==> src/rtl/cpu_host_ctrl.sv <==
// Host-side launcher for a processor core: holds the core in reset, pulses req, then times the run.
// Optional completed-run counter enabled by defining HOST_RUN_COUNT_EN.
module cpu_host_ctrl #(
  parameter int CW          = 16,
  parameter int RST_CYC     = 2,
  parameter int TIMEOUT_CYC = 4095
) (
  input  logic          clk,
  input  logic          reset,
  input  logic          start,
  input  logic          cpu_done,
  output logic          cpu_reset,
  output logic          cpu_req,
  output logic          busy,
  output logic          finished,
  output logic          timeout,
  output logic [CW-1:0] cycle_count,
  output logic [7:0]    run_count
);

  typedef enum logic [2:0] {
    IDLE,
    RESET_CORE,
    REQ,
    RUN,
    DONE,
    TOUT
  } state_t;

  localparam int RW = (RST_CYC > 1) ? $clog2(RST_CYC) : 1;

  state_t        state;
  state_t        nextState;
  logic [RW-1:0] rstCnt;
  logic [CW-1:0] cntInc;
  logic          rstLast;
  logic          launch;

  assign cntInc  = cycle_count + CW'(1);
  assign rstLast = (rstCnt == RW'(RST_CYC - 1));

  // NOTE: every output gets a default before the case so no path leaves one unassigned (no latches).
  always_comb begin
    nextState = state;
    launch    = 1'b0;
    cpu_reset = 1'b0;
    cpu_req   = 1'b0;
    busy      = 1'b0;
    finished  = 1'b0;
    timeout   = 1'b0;
    case (state)
      IDLE: begin
        cpu_reset = 1'b1;
        if (start) begin
          nextState = RESET_CORE;
          launch    = 1'b1;
        end
      end
      RESET_CORE: begin
        cpu_reset = 1'b1;
        busy      = 1'b1;
        if (rstLast) nextState = REQ;
      end
      REQ: begin
        cpu_req   = 1'b1;
        busy      = 1'b1;
        nextState = RUN;
      end
      RUN: begin
        busy = 1'b1;
        // Completion beats timeout when both land in the same cycle.
        if (cpu_done)                          nextState = DONE;
        else if (cntInc == CW'(TIMEOUT_CYC))   nextState = TOUT;
      end
      DONE: begin
        finished = 1'b1;
        if (start) begin
          nextState = RESET_CORE;
          launch    = 1'b1;
        end
      end
      TOUT: begin
        timeout = 1'b1;
        if (start) begin
          nextState = RESET_CORE;
          launch    = 1'b1;
        end
      end
      default: begin
        cpu_reset = 1'b1;
        nextState = IDLE;
      end
    endcase
  end

  // NOTE: sequential state uses non-blocking assignments so every register samples pre-edge values.
  always_ff @(posedge clk) begin
    if (reset) begin
      state       <= IDLE;
      rstCnt      <= '0;
      cycle_count <= '0;
    end else begin
      state <= nextState;
      if (state == RESET_CORE && !rstLast) rstCnt <= rstCnt + RW'(1);
      else                                 rstCnt <= '0;
      if (launch)                          cycle_count <= '0;
      else if (state == RUN && !cpu_done)  cycle_count <= cntInc;
    end
  end

`ifdef HOST_RUN_COUNT_EN
  logic [7:0] runCnt;

  // Counts successful completions only; saturates and survives relaunches.
  always_ff @(posedge clk) begin
    if (reset)                                         runCnt <= '0;
    else if (state == RUN && cpu_done && runCnt != 8'hFF) runCnt <= runCnt + 8'd1;
  end

  assign run_count = runCnt;
`else
  assign run_count = 8'd0;
`endif

endmodule

==> config.mk <==
export PLATFORM = asap7
export DESIGN_NAME = cpu_host_ctrl
export DESIGN_NICKNAME = d
export VERILOG_FILES = /design/src/rtl/cpu_host_ctrl.sv
export SDC_FILE = /design/constraint.sdc
export NUM_CORES = 1
export LEC_CHECK = 0
export ABC_AREA = 1
export BUFFER_PORTS_ARGS = -buffer_cell BUFx3_ASAP7_75t_R
export CELL_PAD_IN_SITES_DETAIL_PLACEMENT = 0
export CELL_PAD_IN_SITES_GLOBAL_PLACEMENT = 2
export CORE_AREA = 1 1 7.5 10.9
export CORNER = WC
export DETAILED_ROUTE_END_ITERATION = 12
export DIE_AREA = 0 0 8.5 11.9
export PLACE_DENSITY = 0.86
export SLEW_MARGIN = 20
export SYNTH_ARGS = -nofsm -noshare
export SYNTH_HDL_FRONTEND = slang
export SYNTH_SLANG_ARGS = --single-unit
export TNS_END_PERCENT = 10
==> constraint.sdc <==
# times in ps, capacitances in fF
create_clock -name clk -period 1380 [get_ports clk]
set_clock_uncertainty 10 [all_clocks]
set_input_delay 138 -clock clk [delete_from_list [all_inputs] [get_ports clk]]
set_output_delay 138 -clock clk [all_outputs]
set_load 5 [all_outputs]
==> run_results.csv, run 1 <==
group,metric,value,unit
status,run_status,"complete, no violations",
timing,grt_setup_unrepaired,"no",
synthesis,synth-seq-area-share,25.69,%
clocking,cts-buffers-inserted,3,
clocking,cts_hold_buffers,0,
clocking,h-tree-depth,1,
die,die_boundary_width,8.500,um
detailed_routing,route.vias.total,1571,
layout,finish.instance_area,26.26,um2
clocking,cts_post_setup_buffers_inserted,0,
place,placed_area,25.92,um2
detailed_routing,postRouteAntennaNets,0,
timing,tns,0,ps
detailed_routing,routedWlPerCell,1.490,um
layout,mostFrequentLayoutCells,"INVx1_ASAP7_75t_R (30), NAND2x1_ASAP7_75t_R (25), BUFx3_ASAP7_75t_R (24), NOR2x1_ASAP7_75t_R (21), DFFHQNx1_ASAP7_75t_R (20)",
timing,final_hold_viol_count,0,
clocking,worst_skew_pair.late_latency,71,ps
synthesis,ys_seq_elements,20,
worst_hold_path,hold_class,"input pin to flop",
synthesis,mapped_area,22.70,um2
grt,grt.overflow.total,0,
layout,most_frequent_standard_cell_in_the_layout_excluding_fill_and_tap_cells,"INVx1_ASAP7_75t_R",
detailed_routing,drt_pass1_iterations,3,
power,max-vdd-ir-drop,0.0003237,V
die,initial_core_util,36.34,%
grt,grt_first_pass_wirelength,726,um
power,share_clk_of_total_power,15.4,%
timing,setup_viol,0,
power,power.combinational.fraction,45.3,%
setup_path,worst-setup-path-type,"flop to flop",
place,detailed_place_hpwl,373.2,um
layout,fin_cells,294,
setup_path,reg2reg_setup_slack,844,ps
job,maxCapViolCount,0,
clocking,postCtsResizedCells,0,
clocking,cts.reportedPaths.clkPinSlew,57,ps
place,numPlacedInstances,290,
layout,final_net_count,227,
synthesis,post_synth_main_area_contributors,"DFFHQNx1_ASAP7_75t_R (26%), NAND2x1_ASAP7_75t_R (9.6%), NOR2x1_ASAP7_75t_R (8.1%)",
timing,timing.final.crit_share,38.83,%
die,die_h,11.90,um
power,power_per_cell_area,1753,mW/mm2
timing,post-route-min-period,535.8,ps
synthesis,post_synth.cell_area_avg,0.1113,um2
die,design.core.area,62.46,um2
layout,layout-area-overhead-vs-synth,15.67,%
synthesis,yosys.cell_types.count,23,
die,rows,36,
die,ioPinCount,33,
grt,grt_max_degree,15,
synthesis,yosys_warnings,1,
detailed_routing,drc_violation_count_after_routing,0,
clocking,tritoncts,"built",
layout,drive_gt1_share,28.38,%
layout,finish.utilization,42.04,%
layout,count_of_inserted_antenna_diode_cells,0,
setup_path,end_kind,"flop",
setup_path,cp.arrival,582,ps
clocking,cts_max_path_buffers,2,
power,switching_power,18.78,uW
timing,fmax,1866,MHz
place,io_buffer_count,24,
detailed_routing,route.detailed.vias_per_inst,5.344,
setup_path,crit_required,1426,ps
power,switching_share,40.80,%
grt,grt_pass1_vias,1562,
setup_path,timing.critical_path.from_type,"flop",
synthesis,synth_top_area_share,25.69,%
place,gp_routability_congestion,0.4971,
synthesis,post_synth_inst_count,204,
setup_path,crit_fanout,14,
timing,max-slew-margin-rel,40.96,%
clocking,cts_root_buf,"BUFx2_ASAP7_75t_R",
power,leakagePower,0.3312,uW
timing,final_max_slew_viol_count,0,
synthesis,yosysTopAreaCell,"DFFHQNx1_ASAP7_75t_R",
power,internal-power,26.92,uW
power,sequentialPowerShare,39.2,%
clocking,tritoncts_num_sinks,20,
grt,globalRouteTotalUtil,5.765,%
die,fp.dieArea,101.2,um2
timing,tightestPinTransition,188.9,ps
detailed_routing,dr.first_iter.drc_count,25,
detailed_routing,finalWirelength,438,um
[worst max-delay path, stage by stage, from the launching register on]
cell and delay (ps):
DFFHQNx1_ASAP7_75t_R 109, INVx1_ASAP7_75t_R 45, NOR2x1_ASAP7_75t_R 47, AND3x1_ASAP7_75t_R 125, INVx1_ASAP7_75t_R 101, AOI21x1_ASAP7_75t_R 38
OAI21x1_ASAP7_75t_R 22, AOI21x1_ASAP7_75t_R 19
[worst paths after layout]
path,from,endpoint,cells after the start
setup / recovery,state[2],state[2],7
setup reg to reg,state[2],state[2],7
hold / removal,reset,state[2],2
hold reg to reg,state[0],state[0],1
[state kept, by name, indices dropped and copies added (netlist names)]
name	flops
state	3
cycle_count	16
rstCnt	1
[power groups by stage]
stage	clock network (uW)	registers, uW	logic [uW]
2_1_floorplan	0	18.3	17.6
3_3_place_gp	0	18.7	21.1
3_5_place_dp	0	18.7	21.0
4_1_cts	7.23	18.1	21.1
5_1_grt	7.56	18.3	21.8
6_report	7.10	18.1	20.9
[synthesized netlist by cell type]
master                count
AOI21x1_ASAP7_75t_R      11
NAND3x1_ASAP7_75t_R       7
AND2x2_ASAP7_75t_R        6
OAI21x1_ASAP7_75t_R       8
XNOR2x2_ASAP7_75t_R       1
TIELOx1_ASAP7_75t_R       1
AND3x1_ASAP7_75t_R       12
INVx2_ASAP7_75t_R         2
NOR3x1_ASAP7_75t_R        2
AOI211x1_ASAP7_75t_R      2
XOR2x2_ASAP7_75t_R        4
AO21x1_ASAP7_75t_R       12
OR4x1_ASAP7_75t_R         1
NAND2x2_ASAP7_75t_R       1
NAND2x1_ASAP7_75t_R      25
DFFHQNx1_ASAP7_75t_R     20
OA21x2_ASAP7_75t_R       13
OA211x2_ASAP7_75t_R       3
INVx1_ASAP7_75t_R        30
BUFx2_ASAP7_75t_R        14
NOR2x2_ASAP7_75t_R        5
NOR2x1_ASAP7_75t_R       21
BUFx3_ASAP7_75t_R         3
[layout make-up]
class	instances	area [um2]
sequential	20	5.832
inverter	32	1.429
multi-input combinational	134	14.11
fill	378	36.20
clock buffer	4	0.3353
timing repair buffer	24	2.100
tap	72	2.100
tie	8	0.3499
[cells by family after synthesis]
group           after synthesis  synth area share (%)
compound gates               49                 23.31
xor+xnor                      5                 3.532
buf+inv                      49                 11.95
flops                        20                 25.69
other cells                   1                0.1927
simple gates                 80                 35.32
[layer usage]
metal  wire (um)  global-route usage, %  vias up
M2           150                  10.89      827
M6             0                      0        0
M7             0                      0        -
M4            27                  1.661       21
M1             -                      -      666
M5            15                  1.887        0
M3           245                  13.26       57
[metrics by stage]
stage          power [uW]  hold WS (ps)  setup WS (ps)
2_1_floorplan       35.92         84.88          908.3
3_3_place_gp        39.83         90.24          844.1
3_5_place_dp        39.74         90.35          841.2
4_1_cts             46.41         59.15          837.9
5_1_grt             47.66         57.59          812.2
6_report            46.03         59.33          844.2
No activity file was read; power rests on OpenSTA's default activity.
==> run 2, diff against run 1 <==
- CORE_AREA: 1 1 7.5 10.9 -> 1 1 8.1 11.8
- DIE_AREA: 0 0 8.5 11.9 -> 0 0 9.1 12.8
- PLACE_DENSITY: 0.86 -> 0.77
- clock period: 1380 -> 486 ps (I/O delays scaled with it)
==> run 2 against run 1 <==
Against the previous run:
- via count up 9.5%
- wire length grew 8.0%
- maximum frequency is 15% higher
- utilization is 4.2 points lower
- count of clock-buffer cells in the layout decreased by 1
- combinational power rose to 3.2 times the previous value
- cell count grew 9.9%
- non-clock buffer count up 24
==> run_results.csv, run 2 (synthesis gave the netlist of run 1 again) <==
group,metric,value,unit
die,ioPinCount,33,
place,preCtsSetupSlack,14.24,ps
timing,final_max_slew_viol_count,0,
timing,fmax,2139,MHz
clocking,tritoncts,"built",
detailed_routing,wl_m3,253,um
clocking,h-tree-depth,1,
layout,fin_cells,323,
layout,most_frequent_standard_cell_in_the_layout_excluding_fill_and_tap_cells,"INVx1_ASAP7_75t_R",
layout,number_of_flip_flops_in_the_largest_register,16,
detailed_routing,detailroute.wirelength.m4,30,um
power,share_clk_of_total_power,12.9,%
grt,grt.overflow.total,0,
die,fp.dieArea,116.5,um2
power,internal-power,76.36,uW
setup_path,timing.critical_path.from_type,"flop",
power,switching_share,41.64,%
clocking,cts_root_buf,"BUFx2_ASAP7_75t_R",
timing,post-route-worst-setup-slack,18.39,ps
setup_path,end_kind,"flop",
clocking,cts_max_path_buffers,2,
die,design.core.area,74.49,um2
place,io_buffer_count,24,
timing,tns,0,ps
detailed_routing,routedWlPerCell,1.464,um
die,die_boundary_width,9.100,um
timing,timing.final.crit_share,96.22,%
detailed_routing,drc_violation_count_after_routing,0,
status,run_status,"complete, no violations",
die,initial_core_util,30.48,%
place,detailed_place_hpwl,399.1,um
layout,top_regs,"cycle_count x16, state x3, rstCnt x1",
detailed_routing,finalWirelength,473,um
setup_path,reg2reg_setup_slack,18,ps
die,die_h,12.80,um
detailed_routing,route.detailed.vias_per_inst,5.325,
grt,grt_max_degree,12,
timing,max-slew-margin-rel,56.33,%
setup_path,worst-setup-path-type,"flop to flop",
grt,grt_pass1_vias,1716,
setup_path,cp.arrival,509,ps
timing,grt_setup_unrepaired,"yes",
detailed_routing,drt_pass1_iterations,2,
clocking,cts.reportedPaths.clkPinSlew,55,ps
timing,timing.hold.ws,19.25,ps
power,max-vdd-ir-drop,0.0009636,V
power,sequentialPowerShare,37.0,%
power,leakagePower,0.3708,uW
clocking,tritoncts_num_sinks,20,
layout,layout-area-overhead-vs-synth,24.21,%
job,maxCapViolCount,0,
worst_hold_path,hold_class,"input pin to flop",
timing,setup_viol,0,
grt,globalRouteTotalUtil,5.342,%
layout,mostFrequentLayoutCells,"INVx1_ASAP7_75t_R (30), BUFx2_ASAP7_75t_R (26), NAND2x1_ASAP7_75t_R (25), BUFx3_ASAP7_75t_R (25), DFFHQNx1_ASAP7_75t_R (20)",
detailed_routing,dr.first_iter.drc_count,14,
timing,post-route-min-period,467.6,ps
power,totalPowerFinal,131.5,uW
place,gp_routability_congestion,0.5091,
clocking,worst_skew_pair.late_latency,70,ps
detailed_routing,wl_m2,176,um
clocking,cts-buffers-inserted,3,
place,numPlacedInstances,312,
layout,final_net_count,251,
power,switching_power,54.74,uW
power,power.combinational.fraction,50.1,%
power,power_per_cell_area,4662,mW/mm2
layout,largest_register,"cycle_count",
die,rows,39,
timing,final_hold_viol_count,0,
detailed_routing,postRouteAntennaNets,0,
layout,drive_gt1_share,35.92,%
timing,tightestPinTransition,139.8,ps
detailed_routing,route.vias.total,1720,
layout,count_of_inserted_antenna_diode_cells,0,
grt,grt_first_pass_wirelength,771,um
setup_path,crit_fanout,7,
setup_path,crit_required,527,ps
==> run 2: cell count changes in the layout (fill, tap and decap cells not counted), sizes merged <==
cell / change
BUF: +23
==> run 2: timing repair <==
item | 4_1_cts | 5_1_grt
hold buffers | 2 | 0
endpoints found under the hold margin | 1 | 0
endpoints found under the setup margin | 0 | 1
gates resized for setup | 0 | 2
setup buffers | 0 | 6
==> run 2: metal layers <==
layer / vias to the layer above / track usage, % / share of wire (%)
M7: - / 0 / 0
M1: 713 / - / -
M2: 919 / 10.36 / 37
M3: 67 / 11.97 / 53
M6: 0 / 0 / 0
M4: 21 / 1.872 / 6.3
M5: 0 / 1.505 / 2.7
==> run 2: worst paths after layout <==
path	startpoint	endpoint	cells past startpoint
setup / recovery	cycle_count[0]	state[1]	10
hold / removal	reset	state[2]	4
setup reg to reg	cycle_count[0]	state[1]	10
hold reg to reg	rstCnt	rstCnt	2
==> run 2: layout make-up <==
cell class	instances	area, um2
Inverter	32	1.429
Tie cell	8	0.3499
Clock buffer	3	0.2187
Tap cell	78	2.274
Fill cell	415	46.29
Multi-Input combinational cell	134	14.23
Sequential cell	20	5.832
Timing Repair Buffer	48	3.864
==> run 2: metrics by stage <==
step | utilization [%] | instance area [um2]
finish | 37.85 | 28.20
global route | 37.85 | 28.20
CTS | 37.09 | 27.63
detailed placement | 36.60 | 27.26
global placement | 36.60 | 27.26
floorplan | - | 23.01
==> run 2: power groups by stage <==
stage	registers [uW]	logic [uW]	clock network, uW
6_report	48.6	65.9	17.0
5_1_grt	49.0	69.1	18.8
3_5_place_dp	50.4	65.8	0
4_1_cts	48.7	66.2	17.7
2_1_floorplan	52.0	49.5	0
3_3_place_gp	50.5	65.9	0
==> run 2: worst max-delay path: stages, from the launching register on <==
cell and delay [ps]:
DFFHQNx1_ASAP7_75t_R 107, NOR2x2_ASAP7_75t_R 30, NAND2x2_ASAP7_75t_R 45, NOR2x2_ASAP7_75t_R 42, XOR2x2_ASAP7_75t_R 54, NAND3x1_ASAP7_75t_R 24
NOR2x1_ASAP7_75t_R 26, NAND2x1_ASAP7_75t_R 20, OAI21x1_ASAP7_75t_R 23, NAND2x1_ASAP7_75t_R 28, OA21x2_ASAP7_75t_R 37
==> run 3, diff against run 2 <==
--- a/config.mk
+++ b/config.mk
@@ -8,3 +8,3 @@
 export ABC_AREA = 1
-export BUFFER_PORTS_ARGS = -buffer_cell BUFx3_ASAP7_75t_R
+export BUFFER_PORTS_ARGS = -buffer_cell BUFx2_ASAP7_75t_R
 export CELL_PAD_IN_SITES_DETAIL_PLACEMENT = 0
==> constraint.sdc (replaced) <==
# times in ps, capacitances in fF
create_clock -name clk -period 486 [get_ports clk]
set_clock_uncertainty 10 [all_clocks]
set_input_delay 24.3 -clock clk [delete_from_list [all_inputs] [get_ports clk]]
set_output_delay 24.3 -clock clk [all_outputs]
set_load 5 [all_outputs]
==> run 3 against run 2 <==
Against the previous run:
- highest routed layer unchanged
- non-clock buffer count decreased by 2
- setup slack worse by 2.0 ps
- maximum frequency decreased by 0.43%
- clock power is 22% higher
- critical path depth grew 1
- sequential power about the same
- utilization decreased by 0.41 points
- sequential share of layout area rose by 0.23 points
- critical endpoint unchanged
- combinational power decreased by 3.8%
==> run_results.csv, run 3 (synthesis gave the netlist of run 1 again) <==
group,metric,value,unit
timing,post-route-worst-setup-slack,16.38,ps
power,leakagePower,0.3475,uW
power,totalPowerFinal,133.0,uW
detailed_routing,dr.first_iter.drc_count,29,
worst_hold_path,hold_class,"input pin to flop",
clocking,tritoncts,"built",
detailed_routing,finalWirelength,470,um
setup_path,cp.arrival,514,ps
grt,grt_pass1_vias,1645,
layout,finish.instance_area,27.89,um2
power,sequentialPowerShare,36.7,%
timing,post-route-min-period,469.6,ps
die,die_h,12.80,um
die,initial_core_util,30.48,%
worst_hold_path,hp-start,"cpu_done",
setup_path,worstPathCellList,"NOR2x2 > NAND2x2 > BUFx3 > OAI21x1 > AND2x2 > NAND3x1 > NOR2x1 > NAND2x1 > OAI21x1 > NAND2x1 > OA21x2",
layout,number_of_flip_flops_in_the_largest_register,16,
detailed_routing,drc_violation_count_after_routing,0,
clocking,cts_root_buf,"BUFx2_ASAP7_75t_R",
timing,final_hold_viol_count,0,
layout,largest_register,"cycle_count",
timing,final_max_slew_viol_count,0,
power,share_clk_of_total_power,15.6,%
place,preCtsSetupSlack,15.29,ps
layout,final_net_count,249,
setup_path,end_kind,"flop",
setup_path,crit_family,"simple AND/OR/NAND/NOR gates",
die,fp.dieArea,116.5,um2
setup_path,cp.buffers_inverters,1,
timing,fmax,2129,MHz
layout,count_of_inserted_antenna_diode_cells,0,
grt,globalRouteTotalUtil,5.218,%
setup_path,timing.critical_path.from,"cycle_count[0]",
power,power.combinational.fraction,47.7,%
place,numPlacedInstances,311,
power,power_per_cell_area,4768,mW/mm2
clocking,h-tree-depth,1,
layout,fin_cells,322,
clocking,cts_max_path_buffers,2,
timing,tns,0,ps
clocking,tritoncts_num_sinks,20,
place,io_buffer_count,24,
timing,setup_viol,0,
detailed_routing,route.vias.total,1668,
setup_path,worst-setup-path-type,"flop to flop",
detailed_routing,postRouteAntennaNets,0,
detailed_routing,drt_pass1_iterations,2,
setup_path,crit_required,530,ps
setup_path,crit_fanout,6,
worst_hold_path,depth_of_the_worst_hold_timing_path,4,
clocking,worst_skew_pair.late_latency,72,ps
layout,top_regs,"cycle_count x16, state x3, rstCnt x1",
setup_path,reg2reg_depth,11,
grt,grt_max_degree,12,
power,switching_power,55.44,uW
detailed_routing,routedWlPerCell,1.460,um
power,internal-power,77.19,uW
layout,most_frequent_standard_cell_in_the_layout_excluding_fill_and_tap_cells,"BUFx2_ASAP7_75t_R",
die,design.core.area,74.49,um2
layout,drive_gt1_share,36.07,%
clocking,cts.reportedPaths.clkPinSlew,58,ps
grt,grt.overflow.total,0,
timing,max-slew-margin-rel,57.80,%
status,run_status,"complete, no violations",
place,gp_routability_congestion,0.5120,
place,detailed_place_hpwl,392.1,um
layout,mostFrequentLayoutCells,"BUFx2_ASAP7_75t_R (47), INVx1_ASAP7_75t_R (30), NAND2x1_ASAP7_75t_R (24), DFFHQNx1_ASAP7_75t_R (20), NOR2x1_ASAP7_75t_R (19)",
setup_path,critical_path_cell_count,11,
die,ioPinCount,33,
setup_path,worst_path_max_delay_cell,"DFFHQNx1_ASAP7_75t_R",
detailed_routing,route.detailed.vias_per_inst,5.180,
setup_path,max_stage_delay,106,ps
timing,tightestPinTransition,135.0,ps
job,maxCapViolCount,0,
setup_path,worst_reg2reg_path_startpoint,"cycle_count[0]",
die,die_boundary_width,9.100,um
die,rows,39,
power,switching_share,41.69,%
layout,layout-area-overhead-vs-synth,22.86,%
setup_path,timing.critical_path.from_type,"flop",
place,placed_area,26.84,um2
clocking,cts-buffers-inserted,3,
timing,timing.final.crit_share,96.63,%
grt,grt_first_pass_wirelength,753,um
power,max-vdd-ir-drop,0.001131,V
==> run 3: changes by cell type in the layout (fill, tap and decap cells not counted), sizes merged <==
| cell | previous run | this run |
|---|---|---|
| BUF | 51 | 50 |
==> run 3: per-layer routing <==
metal	vias up	track usage [%]	wire, um
M1	710	-	-
M2	866	10.07	169
M3	71	11.60	253
M4	21	1.762	33
M5	0	1.720	13
M6	0	0	0
M7	-	0	0
==> run 3: through the flow <==
stage	hold WS, ps	utilization [%]
2_1_floorplan	5.622	-
3_3_place_gp	40.26	36.03
3_5_place_dp	38.69	36.03
4_1_cts	5.085	36.78
5_1_grt	3.827	37.44
6_report	7.365	37.44
==> run 3: final cells by class <==
type | instances | area (um2)
timing repair buffer | 46 | 3.383
multi-input combinational | 134 | 14.29
tap | 78 | 2.274
tie | 8 | 0.3499
inverter | 32 | 1.429
clock buffer | 4 | 0.3353
sequential | 20 | 5.832
fill | 426 | 46.60
==> run 3: power by group through the flow <==
stage | combinational [uW] | sequential, uW | clock (uW)
floorplan | 49.5 | 52.0 | 0
detailed placement | 63.4 | 50.6 | 0
global route | 66.5 | 49.2 | 22.3
CTS | 63.9 | 48.9 | 21.3
finish | 63.4 | 48.8 | 20.8
global placement | 63.5 | 50.6 | 0
==> run 3: path summary, 6_finish.rpt <==
path | endpoint | slack [ps]
hold / removal | cycle_count[0] | 7
setup reg to reg | state[1] | 16
setup / recovery | state[1] | 16
hold reg to reg | cycle_count[14] | 98
==> run 3: timing repair <==
item	in CTS	in global routing
resized for setup	0	3
setup buffers	0	4
endpoints found under the setup margin	0	1
hold endpoints to repair	3	0
hold buffers	3	0
==> run 3: worst min-delay path, cell delays in order <==
cell	delay, ps
BUFx2_ASAP7_75t_R	19
INVx1_ASAP7_75t_R	19
AO21x1_ASAP7_75t_R	34
AND3x1_ASAP7_75t_R	23
